## src/rtl/tcam_axis_pkg.sv

```systemverilog
// Constants and state encodings shared by the TCAM AXI-Stream wrapper and its command packer.
package tcam_axis_pkg;

    typedef enum logic [1:0] {
        StIdle,
        StSend,
        StWaitRsp,
        StResp
    } tcam_state_e;

    localparam int unsigned CTRL_OPCODE_BIT = 0;
    localparam int unsigned CTRL_CLR_BIT    = 1;
    localparam int unsigned HDR_ADDR_LSB    = 16;
    localparam int unsigned BEATS_PER_FRAME = 4;
    localparam logic [31:0] MISS_PATTERN    = 32'hDEADBEEF;

    // Header beat: address in the top half, control bits at the bottom.
    function automatic logic [31:0] make_header(input logic [15:0] addr, input logic clr,
                                                input logic opcode);
        logic [31:0] hdr;
        hdr                   = '0;
        hdr[HDR_ADDR_LSB+:16] = addr;
        hdr[CTRL_CLR_BIT]     = clr;
        hdr[CTRL_OPCODE_BIT]  = opcode;
        return hdr;
    endfunction

endpackage

```

## src/rtl/tcam_cmd_packer_if.sv

```systemverilog
// One AXI-Stream link; master drives data, slave drives TREADY.
interface tcam_cmd_packer_if #(
    parameter int unsigned C_AXIS_TDATA_WIDTH = 32
) ();

    logic                              TVALID;
    logic [C_AXIS_TDATA_WIDTH-1:0]     TDATA;
    logic [(C_AXIS_TDATA_WIDTH/8)-1:0] TSTRB;
    logic                              TLAST;
    logic                              TREADY;

    modport master (output TVALID, TDATA, TSTRB, TLAST, input TREADY);
    modport slave  (input TVALID, TDATA, TSTRB, TLAST, output TREADY);

endinterface

```

## src/rtl/tcam_cmd_packer.sv

```systemverilog
// Serialises one parallel TCAM command into a header/word/mask/data frame, then waits for the
// single response beat (or a timeout) and presents the decoded result.
module tcam_cmd_packer
    import tcam_axis_pkg::*;
#(
    parameter int unsigned WORD_WIDTH         = 32,
    parameter int unsigned DATA_WIDTH         = 32,
    parameter int unsigned C_AXIS_TDATA_WIDTH = 32,
    parameter int unsigned TIMEOUT_CYCLES     = 64
) (
    input  logic                          clk,
    input  logic                          rst_n,

    input  logic                          cmd_valid,
    output logic                          cmd_ready,
    input  logic                          cmd_opcode,
    input  logic                          cmd_clr,
    input  logic [15:0]                   cmd_addr,
    input  logic [WORD_WIDTH-1:0]         cmd_word,
    input  logic [WORD_WIDTH-1:0]         cmd_mask,
    input  logic [DATA_WIDTH-1:0]         cmd_data,

    output logic                          rsp_valid,
    input  logic                          rsp_ready,
    output logic                          rsp_hit,
    output logic [C_AXIS_TDATA_WIDTH-1:0] rsp_data,
    output logic                          rsp_timeout,
    output logic                          rsp_opcode,
    output logic                          stray_drop,

    tcam_cmd_packer_if.master             m_axis,
    tcam_cmd_packer_if.slave              s_axis
);

    localparam int unsigned TimerWidth = $clog2(TIMEOUT_CYCLES);
    localparam logic [TimerWidth-1:0] TimerLast = TimerWidth'(TIMEOUT_CYCLES - 1);
    localparam logic [1:0] LastBeat = 2'(BEATS_PER_FRAME - 1);

    if (WORD_WIDTH != C_AXIS_TDATA_WIDTH) begin : g_bad_word_width
        $error("WORD_WIDTH must equal C_AXIS_TDATA_WIDTH");
    end
    if (DATA_WIDTH != C_AXIS_TDATA_WIDTH) begin : g_bad_data_width
        $error("DATA_WIDTH must equal C_AXIS_TDATA_WIDTH");
    end
    if (C_AXIS_TDATA_WIDTH < 32) begin : g_bad_bus_width
        $error("C_AXIS_TDATA_WIDTH must hold the 32-bit header");
    end
    if (TIMEOUT_CYCLES < 8) begin : g_bad_timeout
        $error("TIMEOUT_CYCLES must be at least 8");
    end

    tcam_state_e                   state_q, state_d;
    logic [1:0]                    beat_cnt_q, beat_cnt_d;
    logic [TimerWidth-1:0]         timer_q, timer_d;
    logic                          opcode_q, opcode_d;
    logic                          clr_q, clr_d;
    logic [15:0]                   addr_q, addr_d;
    logic [WORD_WIDTH-1:0]         word_q, word_d;
    logic [WORD_WIDTH-1:0]         mask_q, mask_d;
    logic [DATA_WIDTH-1:0]         data_q, data_d;
    logic                          hit_q, hit_d;
    logic [C_AXIS_TDATA_WIDTH-1:0] rdata_q, rdata_d;
    logic                          timeout_q, timeout_d;
    logic                          stray_q, stray_d;

    logic unused_tstrb;
    assign unused_tstrb = ^s_axis.TSTRB;

    always_ff @(posedge clk or negedge rst_n) begin
        if (!rst_n) begin
            state_q    <= StIdle;
            beat_cnt_q <= '0;
            timer_q    <= '0;
            opcode_q   <= 1'b0;
            clr_q      <= 1'b0;
            addr_q     <= '0;
            word_q     <= '0;
            mask_q     <= '0;
            data_q     <= '0;
            hit_q      <= 1'b0;
            rdata_q    <= '0;
            timeout_q  <= 1'b0;
            stray_q    <= 1'b0;
        end else begin
            state_q    <= state_d;
            beat_cnt_q <= beat_cnt_d;
            timer_q    <= timer_d;
            opcode_q   <= opcode_d;
            clr_q      <= clr_d;
            addr_q     <= addr_d;
            word_q     <= word_d;
            mask_q     <= mask_d;
            data_q     <= data_d;
            hit_q      <= hit_d;
            rdata_q    <= rdata_d;
            timeout_q  <= timeout_d;
            stray_q    <= stray_d;
        end
    end

    always_comb begin
        state_d    = state_q;
        beat_cnt_d = beat_cnt_q;
        timer_d    = timer_q;
        opcode_d   = opcode_q;
        clr_d      = clr_q;
        addr_d     = addr_q;
        word_d     = word_q;
        mask_d     = mask_q;
        data_d     = data_q;
        hit_d      = hit_q;
        rdata_d    = rdata_q;
        timeout_d  = timeout_q;
        // Beats seen in IDLE belong to no command (e.g. a response after a timeout).
        stray_d    = (state_q == StIdle) && s_axis.TVALID;

        unique case (state_q)
            StIdle: begin
                if (cmd_valid) begin
                    opcode_d   = cmd_opcode;
                    clr_d      = cmd_clr;
                    addr_d     = cmd_addr;
                    word_d     = cmd_word;
                    mask_d     = cmd_mask;
                    data_d     = cmd_data;
                    beat_cnt_d = '0;
                    state_d    = StSend;
                end
            end
            StSend: begin
                if (m_axis.TREADY) begin
                    if (beat_cnt_q == LastBeat) begin
                        timer_d = '0;
                        state_d = StWaitRsp;
                    end else begin
                        beat_cnt_d = beat_cnt_q + 2'd1;
                    end
                end
            end
            StWaitRsp: begin
                // A beat in the expiry cycle takes priority over the timeout.
                if (s_axis.TVALID) begin
                    timeout_d = 1'b0;
                    if (opcode_q) begin
                        hit_d   = s_axis.TLAST;
                        rdata_d = s_axis.TLAST ? s_axis.TDATA : '0;
                    end else begin
                        hit_d   = 1'b1;
                        rdata_d = '0;
                    end
                    state_d = StResp;
                end else if (timer_q == TimerLast) begin
                    timeout_d = 1'b1;
                    hit_d     = 1'b0;
                    rdata_d   = '0;
                    state_d   = StResp;
                end else begin
                    timer_d = timer_q + 1'b1;
                end
            end
            StResp: begin
                if (rsp_ready) begin
                    state_d = StIdle;
                end
            end
            default: state_d = StIdle;
        endcase
    end

    always_comb begin
        cmd_ready     = (state_q == StIdle);
        s_axis.TREADY = (state_q == StIdle) || (state_q == StWaitRsp);
        m_axis.TVALID = (state_q == StSend);
        m_axis.TLAST  = (state_q == StSend) && (beat_cnt_q == LastBeat);
        m_axis.TSTRB  = '1;
        m_axis.TDATA  = '0;
        if (state_q == StSend) begin
            unique case (beat_cnt_q)
                2'd0:    m_axis.TDATA = C_AXIS_TDATA_WIDTH'(make_header(addr_q, clr_q, opcode_q));
                2'd1:    m_axis.TDATA = C_AXIS_TDATA_WIDTH'(word_q);
                2'd2:    m_axis.TDATA = C_AXIS_TDATA_WIDTH'(mask_q);
                default: m_axis.TDATA = C_AXIS_TDATA_WIDTH'(data_q);
            endcase
        end
        rsp_valid   = (state_q == StResp);
        rsp_hit     = hit_q;
        rsp_data    = rdata_q;
        rsp_timeout = timeout_q;
        rsp_opcode  = opcode_q;
        stray_drop  = stray_q;
    end

endmodule

```

## src/flat_wrapper.sv

```systemverilog
// flat-port wrapper written by rule: the top's interface ports become plain ports
module tcam_cmd_packer_flat import tcam_axis_pkg::*;
#(
    parameter int unsigned WORD_WIDTH         = 32,
    parameter int unsigned DATA_WIDTH         = 32,
    parameter int unsigned C_AXIS_TDATA_WIDTH = 32,
    parameter int unsigned TIMEOUT_CYCLES     = 64
)
  (clk, rst_n, cmd_valid, cmd_ready, cmd_opcode, cmd_clr, cmd_addr, cmd_word, cmd_mask, cmd_data, rsp_valid, rsp_ready, rsp_hit, rsp_data, rsp_timeout, rsp_opcode, stray_drop, m_axis_TVALID, m_axis_TDATA, m_axis_TSTRB, m_axis_TLAST, m_axis_TREADY, s_axis_TVALID, s_axis_TDATA, s_axis_TSTRB, s_axis_TLAST, s_axis_TREADY);
  tcam_cmd_packer_if #(.C_AXIS_TDATA_WIDTH(C_AXIS_TDATA_WIDTH)) m_axis_i ();
  tcam_cmd_packer_if #(.C_AXIS_TDATA_WIDTH(C_AXIS_TDATA_WIDTH)) s_axis_i ();
  input  logic clk;
  input  logic rst_n;
  input  logic cmd_valid;
  output logic cmd_ready;
  input  logic cmd_opcode;
  input  logic cmd_clr;
  input  logic [15:0] cmd_addr;
  input  logic [WORD_WIDTH-1:0] cmd_word;
  input  logic [WORD_WIDTH-1:0] cmd_mask;
  input  logic [DATA_WIDTH-1:0] cmd_data;
  output logic rsp_valid;
  input  logic rsp_ready;
  output logic rsp_hit;
  output logic [C_AXIS_TDATA_WIDTH-1:0] rsp_data;
  output logic rsp_timeout;
  output logic rsp_opcode;
  output logic stray_drop;
  output wire logic [$bits(m_axis_i.TVALID)-1:0] m_axis_TVALID;
  output wire logic [$bits(m_axis_i.TDATA)-1:0] m_axis_TDATA;
  output wire logic [$bits(m_axis_i.TSTRB)-1:0] m_axis_TSTRB;
  output wire logic [$bits(m_axis_i.TLAST)-1:0] m_axis_TLAST;
  input wire logic [$bits(m_axis_i.TREADY)-1:0] m_axis_TREADY;
  input wire logic [$bits(s_axis_i.TVALID)-1:0] s_axis_TVALID;
  input wire logic [$bits(s_axis_i.TDATA)-1:0] s_axis_TDATA;
  input wire logic [$bits(s_axis_i.TSTRB)-1:0] s_axis_TSTRB;
  input wire logic [$bits(s_axis_i.TLAST)-1:0] s_axis_TLAST;
  output wire logic [$bits(s_axis_i.TREADY)-1:0] s_axis_TREADY;
  assign m_axis_TVALID = m_axis_i.TVALID;
  assign m_axis_TDATA = m_axis_i.TDATA;
  assign m_axis_TSTRB = m_axis_i.TSTRB;
  assign m_axis_TLAST = m_axis_i.TLAST;
  assign m_axis_i.TREADY = m_axis_TREADY;
  assign s_axis_i.TVALID = s_axis_TVALID;
  assign s_axis_i.TDATA = s_axis_TDATA;
  assign s_axis_i.TSTRB = s_axis_TSTRB;
  assign s_axis_i.TLAST = s_axis_TLAST;
  assign s_axis_TREADY = s_axis_i.TREADY;
  tcam_cmd_packer #(.WORD_WIDTH(WORD_WIDTH), .DATA_WIDTH(DATA_WIDTH), .C_AXIS_TDATA_WIDTH(C_AXIS_TDATA_WIDTH), .TIMEOUT_CYCLES(TIMEOUT_CYCLES)) u_core (.clk(clk), .rst_n(rst_n), .cmd_valid(cmd_valid), .cmd_ready(cmd_ready), .cmd_opcode(cmd_opcode), .cmd_clr(cmd_clr), .cmd_addr(cmd_addr), .cmd_word(cmd_word), .cmd_mask(cmd_mask), .cmd_data(cmd_data), .rsp_valid(rsp_valid), .rsp_ready(rsp_ready), .rsp_hit(rsp_hit), .rsp_data(rsp_data), .rsp_timeout(rsp_timeout), .rsp_opcode(rsp_opcode), .stray_drop(stray_drop), .m_axis(m_axis_i), .s_axis(s_axis_i));
endmodule
```

## config.mk

```make
export PLATFORM = ihp-sg13g2
export DESIGN_NAME = tcam_cmd_packer_flat
export DESIGN_NICKNAME = d
export VERILOG_FILES = /design/src/rtl/tcam_axis_pkg.sv /design/src/rtl/tcam_cmd_packer_if.sv /design/src/rtl/tcam_cmd_packer.sv /design/src/flat_wrapper.sv
export SDC_FILE = /design/constraint.sdc
export NUM_CORES = 1
export LEC_CHECK = 0
export ABC_CLOCK_PERIOD_IN_PS = 1620
export BUFFER_PORTS_ARGS = -buffer_cell sg13g2_buf_4
export CAP_MARGIN = 20
export CORE_MARGIN = 22
export CORE_UTILIZATION = 52
export CTS_CLUSTER_SIZE = 6
export DETAILED_ROUTE_END_ITERATION = 6
export PLACE_DENSITY = 0.89
export SYNTH_ARGS = -nofsm -noshare
export SYNTH_HDL_FRONTEND = slang
export SYNTH_SLANG_ARGS = --single-unit
```

## constraint.sdc

```tcl
create_clock -name clk -period 1.62 [get_ports clk]
set_clock_uncertainty 0.15 [all_clocks]
set_input_delay 0 -clock clk [delete_from_list [all_inputs] [get_ports clk]]
set_output_delay 0 -clock clk [all_outputs]
set_load 0.1 [all_outputs]
```

# --- Word level (Yosys, flattened, before mapping) ---
# Cells that the tools add are included.
totals:
  ff_bits: 159
  latch_bits: 0
  mem_bits_rw: 0
  romBits: 0
  input_bits: 157
  out_inout_bits: 77
  wordCells: 70
  memories: 0
op_classes:
  addsub: 2
  multipliers: 0
  n_div: 0
  magnitude_cmp: 0
  eq_ne: 15
  n_shift: 0
  n_mux: 27
  bitwise_logic: 0
  reduce_logical: 13
ops:
  columns: ["operator", "count"]
  rows:
  - ["two-way mux 32 bit", 5]
  - ["one-hot mux 32 bit (3 select lines)", 1]
  - ["two-way mux 6 bit", 4]
  - ["two-way mux 2 bit", 9]
  - ["one-hot mux 6 bit (2 select lines)", 1]
  - ["AND reduction 5 bit", 2]
  - ["equality test 2 bit (second input constant)", 4]
  - ["!= test 2 bit (second input constant)", 4]
  - ["one-hot mux 2 bit (4 select lines)", 1]
  - ["adder 6 x 1 -> 6 bit (second input constant)", 1]
  - ["equality test 6 bit (second input constant)", 1]
  - ["!= test 2 x 1 -> 1 bit (second input constant)", 3]
  - ["nonzero test 2 bit", 3]
  - ["two-way mux 1 bit", 5]
  - ["equality test 2 x 1 -> 1 bit (second input constant)", 2]
  - ["zero test 2 bit", 2]
  - ["one-hot mux 2 bit (2 select lines)", 1]
  - ["AND reduction 2 bit", 2]
  - ["AND reduction 4 bit", 1]
  - ["!= test 3 x 2 -> 1 bit (second input constant)", 1]
  - ["adder 2 x 1 -> 2 bit (second input constant)", 1]
  - ["logical AND 1 bit", 2]
  - ["logical OR 1 bit", 1]

# --- Depth between registers and ports, before layout ---
# Gate-level depths: netlist of the first run.
logic_depth:
  ltp_word: 4
  depth_mapped: 8
  depth_no_buf: 5

# --- Worst setup path after synthesis of the first run ---
# No wires, ideal clock.
synth_timing:
  kind: "reg2reg"
  startpoint: "reg u_core.state_q[0]"
  endpoint: "reg u_core.addr_q[10]"
  setup_time_ps: 118
  t_arrival_ps: 1571
  t_required_ps: 1352
  setup_slack_ps: -219
  stages_incl_launch_ff: 8
  path_buffers: 4
  period_less_slack_ps: 1839
  path_cell_list: "dfrbpq_1 -> buf_2 -> nor2_1 -> nand2_1 -> buf_4 -> buf_4 -> buf_2 -> mux2_1"
synth_between:
  elab_chain_cells: 2
synth_lines:
  columns: ["element", "line_no", "source"]
  rows:
  - ["start, declared", "tcam_cmd_packer.sv:52", "tcam_state_e state_q, state_d;"]
  - ["start signal, assigned", "tcam_cmd_packer.sv:71", "state_q <= StIdle;"]
  - ["start signal, assigned", "tcam_cmd_packer.sv:85", "state_q <= state_d;"]
  - ["zero test 2 bit", null, null]
  - ["named net cmd_ready", "flat_wrapper.sv:15", "output logic cmd_ready;"]
  - ["AND reduction 2 bit (no line)", null, null]
  - ["end signal, assigned", "tcam_cmd_packer.sv:90", "addr_q <= addr_d;"]
  - ["end, declared", "tcam_cmd_packer.sv:57", "logic [15:0] addr_q, addr_d;"]
# The timed path passes the listed nets, and every way through them passes these cells.
# A chain may end at the register's enable or synchronous reset.

# --- Worst setup path after layout of the first run ---
layout_timing:
  startpoint: "reg u_core.state_q[1]"
  endpoint: "reg u_core.rdata_q[3] (netlist: u_core.rsp_data[3])"
layout_between:
  elab_chain_cells: 2
layout_lines:
  columns: ["element", "line_no", "source"]
  rows:
  - ["equality test 2 bit", "tcam_cmd_packer.sv:117", "unique case (state_q)"]
  - ["AND reduction 2 bit (no line)", null, null]
  - ["end signal, assigned", "tcam_cmd_packer.sv:95", "rdata_q <= rdata_d;"]
  - ["end, declared", "tcam_cmd_packer.sv:62", "logic [C_AXIS_TDATA_WIDTH-1:0] rdata_q, rdata_d;"]
# Every way passes these cells.

==> summary.txt, run 1 <==
===========================================================================
WP data required .............................................      1.72 ns
Initial antenna violation count ..............................            0
Cell with the most instances after synthesis ................. sg13g2_dfrbpq_1
Violation count after the first detailed-routing iteration ...          519
Critical path origin ......................................... u_core.state_q[1]
First-pass iteration count of the detailed router ............            5
Final hold slack .............................................    0.0534 ns
HPWL reported at the end of detailed placement ...............      23.8 mm
H-tree depth .................................................            5
Fill cell total of the finished layout .......................          609
Wire length of the first global-routing pass .................      58.0 mm
Synthesis warning total ......................................            1
Width of the die .............................................       202 um
Fraction of the yosys area taken by sequential cells .........        0.600
GR Util All Layers ...........................................        0.127
FMAX .........................................................    0.635 GHz
Slack of the worst reg-to-reg path ...........................      0.05 ns
Site row count ...............................................           41
Post-route ant nets ..........................................            0
Final slew viol count ........................................            0
Via density per instance .....................................         6.40
Worst-case headroom to the max-slew limit ....................        0.877
Final Instance Area ..........................................   0.0208 mm2
Clk sinks ....................................................          159
Cts bufs inserted ............................................           49
RD Place Congestion ..........................................        0.628
Run status ................................................... finished, violations left
Critical Path Sink ........................................... u_core.rsp_data[3]
XOR/XNOR Fraction of Synth Area ..............................            0
Cell area power density ......................................  1110 mW/mm2
Vias in the first global route ...............................        6,820
Instance count after placement with tap cells included .......          796
Post-route minimum period ....................................      1.57 ns
Top cells by area, synth ..................................... sg13g2_dfrbpq_1 60%, sg13g2_mux2_1 18%, sg13g2_mux4_1 5.6%, sg13g2_and2_1 3.9%, sg13g2_a21o_1 3.2%
Crit-path max FO .............................................            7
Multi-input gate area in the final layout ....................  0.00470 mm2
Number of max-cap violations .................................            0
Arrival time reported for the critical path endpoint .........      1.68 ns
WL final .....................................................      39.9 mm
Clock tree from TritonCTS ....................................         done
Worst Setup Start Kind .......................................     register
Buffers added on ports .......................................          225
Actual slew at the worst max-slew pin ........................     0.307 ns
Clock Latency Late Sink ......................................      0.37 ns
WS Path Type ................................................. register to register
Grt ovf ......................................................            0
Part of the cycle the worst path needs .......................        0.972
Number of primary I/O pins ...................................          234
Launch instance of the worst register-to-register path ....... u_core.state_q[1]
Worst-case reg-to-reg path depth .............................            5
Per-instance average area after synthesis ....................     24.8 um2
Top_reg_cell synth ........................................... sg13g2_dfrbpq_1
Core Area ....................................................   0.0244 mm2
Multiplexer share of the synthesized area ....................        0.238
Simple-gate share of the synthesized area ....................       0.0679
Average wire per cell in the routed design ...................      39.5 um
Clk pin slew, worst setup/hold paths .........................      0.03 ns
Leading area contributor after synthesis ..................... sg13g2_dfrbpq_1
Filler-free cell count of the finished design ................        1,009
Flip-flop and latch count after synthesis ....................          159
Class of the worst hold path ................................. input port to register
Number of library cell types mapped by synthesis .............           25
Final number of setup-violating endpoints ....................            0
Growth of design area from synthesis to finish ...............        60.6%
Synth Instances ..............................................          524
Compound-Gate Fraction of Synth Area .........................       0.0553
Die area .....................................................   0.0408 mm2
Category of the worst setup path capture point ...............     register
DIE HEIGHT ...................................................       202 um
Area fraction of the dominant cell type after synthesis ......        0.600
# diodes .....................................................            0
Maximum number of pins on one net before global-route repair .           17
Number of remaining DRC errors ...............................            0
Maximum count of clock buffers along a single path ...........            3
Root buffer selected by CTS .................................. sg13g2_buf_8
Violations in the final reports .............................. max-fanout violations
Taps Inserted ................................................            0
Final Hold Fails .............................................            0
Largest voltage drop on the vdd net ..........................      12.5 mV
Placed cell areas ............................................   0.0165 mm2
Cell Area, Synth .............................................   0.0130 mm2
Ratio of cells with drive above 1 in the final layout ........        0.310
Combinational family with the most area after synthesis ...... multiplexers
Effective utilization at floorplan ...........................        0.532
Final-stage net count ........................................        1,167
Static leakage ...............................................     0.505 uW
Most instantiated cells after synthesis ...................... 159 x sg13g2_dfrbpq_1, 130 x sg13g2_mux2_1, 56 x sg13g2_and2_1
Pins over their fanout limit .................................            1
Reg-to-reg endpoint .......................................... u_core.rsp_data[3]
Sequential cell area .........................................  0.00779 mm2
Total via count in the routed design .........................        6,458
===========================================================================
[worst min path at each step]
stage / start / endpoint / slack (ns) / cells past startpoint
floorplan: cmd_valid / u_core.beat_cnt_q[1] / -0.07 / 1
global placement: cmd_valid / u_core.beat_cnt_q[1] / 0.02 / 2
detailed placement: cmd_valid / u_core.beat_cnt_q[1] / 0.03 / 2
CTS: cmd_data[2] / u_core.data_q[2] / 0.02 / 3
global route: cmd_mask[9] / u_core.mask_q[9] / 0.03 / 3
finish: cmd_mask[9] / u_core.mask_q[9] / 0.05 / 3
[power breakdown]
| group | internal (uW) | switching (uW) |
|---|---|---|
| clock network | 2930 | 1410 |
| logic | 3950 | 5960 |
| registers | 7970 | 886 |
[per-stage QoR]
| stage | TNS, ns | power [uW] | utilization | setup WS [ns] |
|---|---|---|---|---|
| final | 0 | 23100 | 0.854 | 0.0454 |
| after global routing | -0.0131 | 23700 | 0.854 | -0.0100 |
| after CTS | -0.365 | 22300 | 0.845 | -0.0543 |
| after detailed placement | 0 | 17700 | 0.677 | 0.186 |
| after global placement | 0 | 17500 | 0.677 | 0.229 |
| after floorplan | 0 | 15200 | - | 0.128 |
[timing repair]
action                     in CTS  in global routing
hold endpoints to repair      186                  0
setup buffers                   0                  6
hold buffers                  157                  0
setup endpoints to repair      27                 33
resized for setup               8                 27
pin swaps                       0                  2
[sequential cells by signal, summed over array words and instances (netlist names), 2 cells and up]
signal             cells
u_core.mask_q         32
u_core.timer_q         6
u_core.state_q         2
u_core.rsp_data       32
u_core.word_q         32
u_core.addr_q         16
u_core.beat_cnt_q      2
u_core.data_q         32
[kinds of logic (layout without fill, tap and decap cells)]
family,count (synthesis),after routing
flip-flops,159,159
buffers and inverters,52,534
multiplexers,149,149
AND/OR/NAND/NOR,100,100
other,1,4
AO/OA/AOI/OAI,63,63
[area by class of cell]
type / instances / share of cell area
Clock buffer: 49 / 0.0722
Clock inverter: 1 / 0.000261
Tie cell: 4 / 0.00139
Timing Repair Buffer: 474 / 0.324
Inverter: 10 / 0.00270
Multi-Input combinational cell: 312 / 0.226
Sequential cell: 159 / 0.374
[critical path: stages, from the launching register on]
cell and delay, ns:
sg13g2_dfrbpq_1 0.27, sg13g2_nor2b_1 0.18, sg13g2_and4_2 0.28, sg13g2_and2_1 0.12, sg13g2_dlygate4sd3_1 0.37, sg13g2_a21o_1 0.09
[routing by layer]
| metal | track usage | wire [um] | vias up |
|---|---|---|---|
| Metal2 | 0.351 | 22300 | 3224 |
| Metal1 | - | - | 2970 |
| Metal4 | 0.00613 | 2170 | 0 |
| Metal3 | 0.174 | 15400 | 264 |
| Metal5 | 0 | 0 | - |
[layout by cell type (no fill, tap or decap), types with 15 or more instances in the layout]
master	synthesis	final
sg13g2_mux4_1	19	19
sg13g2_a22oi_1	15	15
sg13g2_buf_2	17	17
sg13g2_dlygate4sd3_1	0	157
sg13g2_buf_16	0	16
sg13g2_buf_4	8	222
sg13g2_buf_1	14	63
sg13g2_nor2_1	18	15
sg13g2_and2_1	56	56
sg13g2_buf_8	3	48
sg13g2_dfrbpq_1	159	157
sg13g2_a21o_1	33	33
sg13g2_mux2_1	130	130
No activity file was read; power rests on OpenSTA's default activity.
==> inputs of run 2 (changes only) <==
- ABC_AREA: default -> 1
==> run 2 against run 1 <==
Net effect: the flow finishes with violations (max-fanout violations, negative setup slack); sequential share of layout area down 0.35 points; synthesized area down 1.3%; cell count up 9.3%; combinational power down 19%; utilization up 1.4 points; largest cell class unchanged.
==> summary.txt, run 2 <==
===========================================================================
Worst Setup Start Kind .......................................     register
Reg-to-reg endpoint .......................................... u_core.rsp_data[0]
Top cells by area, synth ..................................... sg13g2_dfrbpq_1 61%, sg13g2_mux2_1 16%, sg13g2_nand2_1 5.9%, sg13g2_a22oi_1 4.0%, sg13g2_o21ai_1 2.4%
Site row count ...............................................           41
Wire length on Metal2 ........................................      23.3 mm
Total via count in the routed design .........................        7,363
First-pass iteration count of the detailed router ............            4
Per-instance average area after synthesis ....................     21.1 um2
WL final .....................................................      46.0 mm
Leading cell type in the layout, fill and taps excluded ...... sg13g2_buf_4
Synthesis warning total ......................................            1
Worst slack after detailed placement .........................     0.108 ns
Terminating pin of the worst hold path ....................... u_core.rsp_data[23]
Largest voltage drop on the vdd net ..........................      10.5 mV
Number of primary I/O pins ...................................          234
Category of the worst setup path capture point ...............   output pin
Launch instance of the worst register-to-register path ....... u_core.rsp_opcode
Cts bufs inserted ............................................           49
Combinational Power Share ....................................        0.381
Post-route minimum period ....................................      1.63 ns
Wire length on Metal4 ........................................      4.58 mm
Final slew viol count ........................................            0
Buffers added on ports .......................................          225
Clock tree from TritonCTS ....................................         done
Via density per instance .....................................         6.68
Effective utilization at floorplan ...........................        0.528
Width of the die .............................................       201 um
Cell with the most instances after synthesis ................. sg13g2_dfrbpq_1
Vias in the first global route ...............................        7,328
Clock power share ............................................        0.207
Cell Area, Synth .............................................   0.0128 mm2
Wire length of the first global-routing pass .................      61.8 mm
Clk sinks ....................................................          159
Run status ................................................... finished, violations left
Grt ovf ......................................................            0
DIE HEIGHT ...................................................       201 um
Static leakage ...............................................     0.485 uW
Core Area ....................................................   0.0243 mm2
Compound-Gate Fraction of Synth Area .........................       0.0944
Pins over their fanout limit .................................            1
FMAX .........................................................    0.615 GHz
WS Path Type ................................................. register to output pin
Violations in the final reports .............................. max-fanout violations, negative setup slack
Maximum count of clock buffers along a single path ...........            3
Leading area contributor after synthesis ..................... sg13g2_dfrbpq_1
Post-route ant nets ..........................................            0
HPWL reported at the end of detailed placement ...............      24.8 mm
Total power of the final layout ..............................    21,200 uW
Part of the cycle the worst path needs .......................         1.00
Worst-case headroom to the max-slew limit ....................        0.868
Final-stage net count ........................................        1,261
Sequential power share .......................................        0.412
Final Hold Fails .............................................            0
Taps Inserted ................................................            0
WP data required .............................................      1.47 ns
Combinational family with the most area after synthesis ...... multiplexers
XOR/XNOR Fraction of Synth Area ..............................            0
Maximum number of pins on one net before global-route repair .           17
Fin util .....................................................        0.868
Crit path setup slack, layout ................................  -0.00581 ns
Growth of design area from synthesis to finish ...............        64.4%
Class of the worst hold path ................................. input port to register
Clk pin slew, worst setup/hold paths .........................      0.03 ns
Simple-gate share of the synthesized area ....................       0.0896
Crit-path max FO .............................................            8
Number of library cell types mapped by synthesis .............           25
Worst-case reg-to-reg path depth .............................            8
Synth Instances ..............................................          606
Slack of the worst reg-to-reg path ...........................      0.03 ns
Hold_sp ...................................................... s_axis_TDATA[23]
Cell area power density ......................................  1010 mW/mm2
Internal Power ...............................................    13,800 uW
Multiplexer share of the synthesized area ....................        0.160
Hold Path Depth ..............................................            4
Arrival time reported for the critical path endpoint .........      1.48 ns
Fraction of the yosys area taken by sequential cells .........        0.608
Average wire per cell in the routed design ...................      41.7 um
# diodes .....................................................            0
RSZ-0062 raised after global routing .........................          yes
Die area .....................................................   0.0404 mm2
GR Util All Layers ...........................................        0.141
Ratio of cells with drive above 1 in the final layout ........        0.321
Top_reg_cell synth ........................................... sg13g2_dfrbpq_1
Commonest non-fill, non-tap cells in the layout .............. 220 x sg13g2_buf_4, 169 x sg13g2_dlygate4sd3_1, 155 x sg13g2_dfrbpq_1
Number of remaining DRC errors ...............................            0
H-tree depth .................................................            5
Fill cell total of the finished layout .......................          605
Area fraction of the dominant cell type after synthesis ......        0.608
Metal3 Wirelength ............................................      18.0 mm
Final hold slack .............................................    0.0414 ns
Violation count after the first detailed-routing iteration ...          712
Total Negative Setup Slacks ..................................  -0.00581 ns
Power spent charging and discharging nets ....................      7440 uW
Final number of setup-violating endpoints ....................            1
Actual slew at the worst max-slew pin ........................     0.330 ns
Initial antenna violation count ..............................            0
Number of max-cap violations .................................            0
Topmost layer with routed signal wires .......................       Metal5
Switching share of total power ...............................        0.351
Most instantiated cells after synthesis ...................... 159 x sg13g2_dfrbpq_1, 113 x sg13g2_mux2_1, 104 x sg13g2_nand2_1
Root buffer selected by CTS .................................. sg13g2_buf_8
Clock Latency Late Sink ......................................      0.36 ns
RD Place Congestion ..........................................        0.612
Flip-flop and latch count after synthesis ....................          159
===========================================================================
run 2: stage by stage:
step / cell area (um2) / instances
4_1_cts: 20900 / 1096
3_5_place_dp: 16500 / 877
2_1_floorplan: 13000 / 609
6_report: 21100 / 1103
3_3_place_gp: 16500 / 877
5_1_grt: 21100 / 1103
run 2: power by group through the flow:
stage | logic, uW | registers (uW) | clock network [uW]
2_1_floorplan | 4100 | 9340 | 0
3_3_place_gp | 6850 | 8460 | 0
4_1_cts | 7430 | 8530 | 4220
5_1_grt | 8360 | 8840 | 4540
6_report | 8070 | 8740 | 4390
3_5_place_dp | 6990 | 8530 | 0
run 2: how the worst max path moves through the flow:
| stage | startpoint | to | slack [ns] |
|---|---|---|---|
| after floorplan | u_core.state_q[0] | u_core.beat_cnt_q[0] | -0.07 |
| after CTS | u_core.state_q[0] | m_axis_TDATA[0] | 0.0004 |
| after detailed placement | u_core.state_q[0] | u_core.word_q[19] | 0.11 |
| final | u_core.beat_cnt_q[0] | m_axis_TDATA[4] | -0.006 |
| after global routing | u_core.beat_cnt_q[0] | m_axis_TDATA[4] | -0.09 |
| after global placement | u_core.state_q[0] | u_core.data_q[16] | 0.18 |
run 2: cell families after synthesis:
family | count (synthesis)
DFF | 159
buffers and inverters | 65
other | 1
AOI/OAI and AO/OA | 120
and+or+nand+nor | 148
muxes | 113
run 2: critical path, stage by stage, from the launching register on:
cell and delay (ns):
sg13g2_dfrbpq_2 0.22, sg13g2_inv_1 0.07, sg13g2_nor2_1 0.10, sg13g2_buf_8 0.12, sg13g2_buf_2 0.11, sg13g2_inv_1 0.06, sg13g2_nor2b_1 0.09, sg13g2_a221oi_1 0.08
sg13g2_nor2_2 0.08, sg13g2_buf_4 0.18
run 2: area by class of cell:
type / count / area, um2 / share of cell area
Clock buffer: 49 / 1500 / 0.0714
Clock inverter: 1 / 5.44 / 0.000259
Inverter: 21 / 132 / 0.00629
Multi-Input combinational cell: 381 / 4600 / 0.218
Sequential cell: 159 / 7800 / 0.370
Tie cell: 4 / 29.0 / 0.00138
Timing Repair Buffer: 488 / 6990 / 0.332
run 2: what timing repair did:
action | 4_1_cts | 5_1_grt
pin swaps | 0 | 6
endpoints found under the setup margin | 32 | 58
endpoints found under the hold margin | 200 | 0
hold buffers | 169 | 0
setup buffers | 0 | 7
gates resized for setup | 17 | 28
run 2: per-layer routing:
layer | GRT usage | up-vias
Metal4 | 0.0183 | 17
Metal1 | - | 3237
Metal3 | 0.196 | 524
Metal5 | 0 | -
Metal2 | 0.373 | 3585
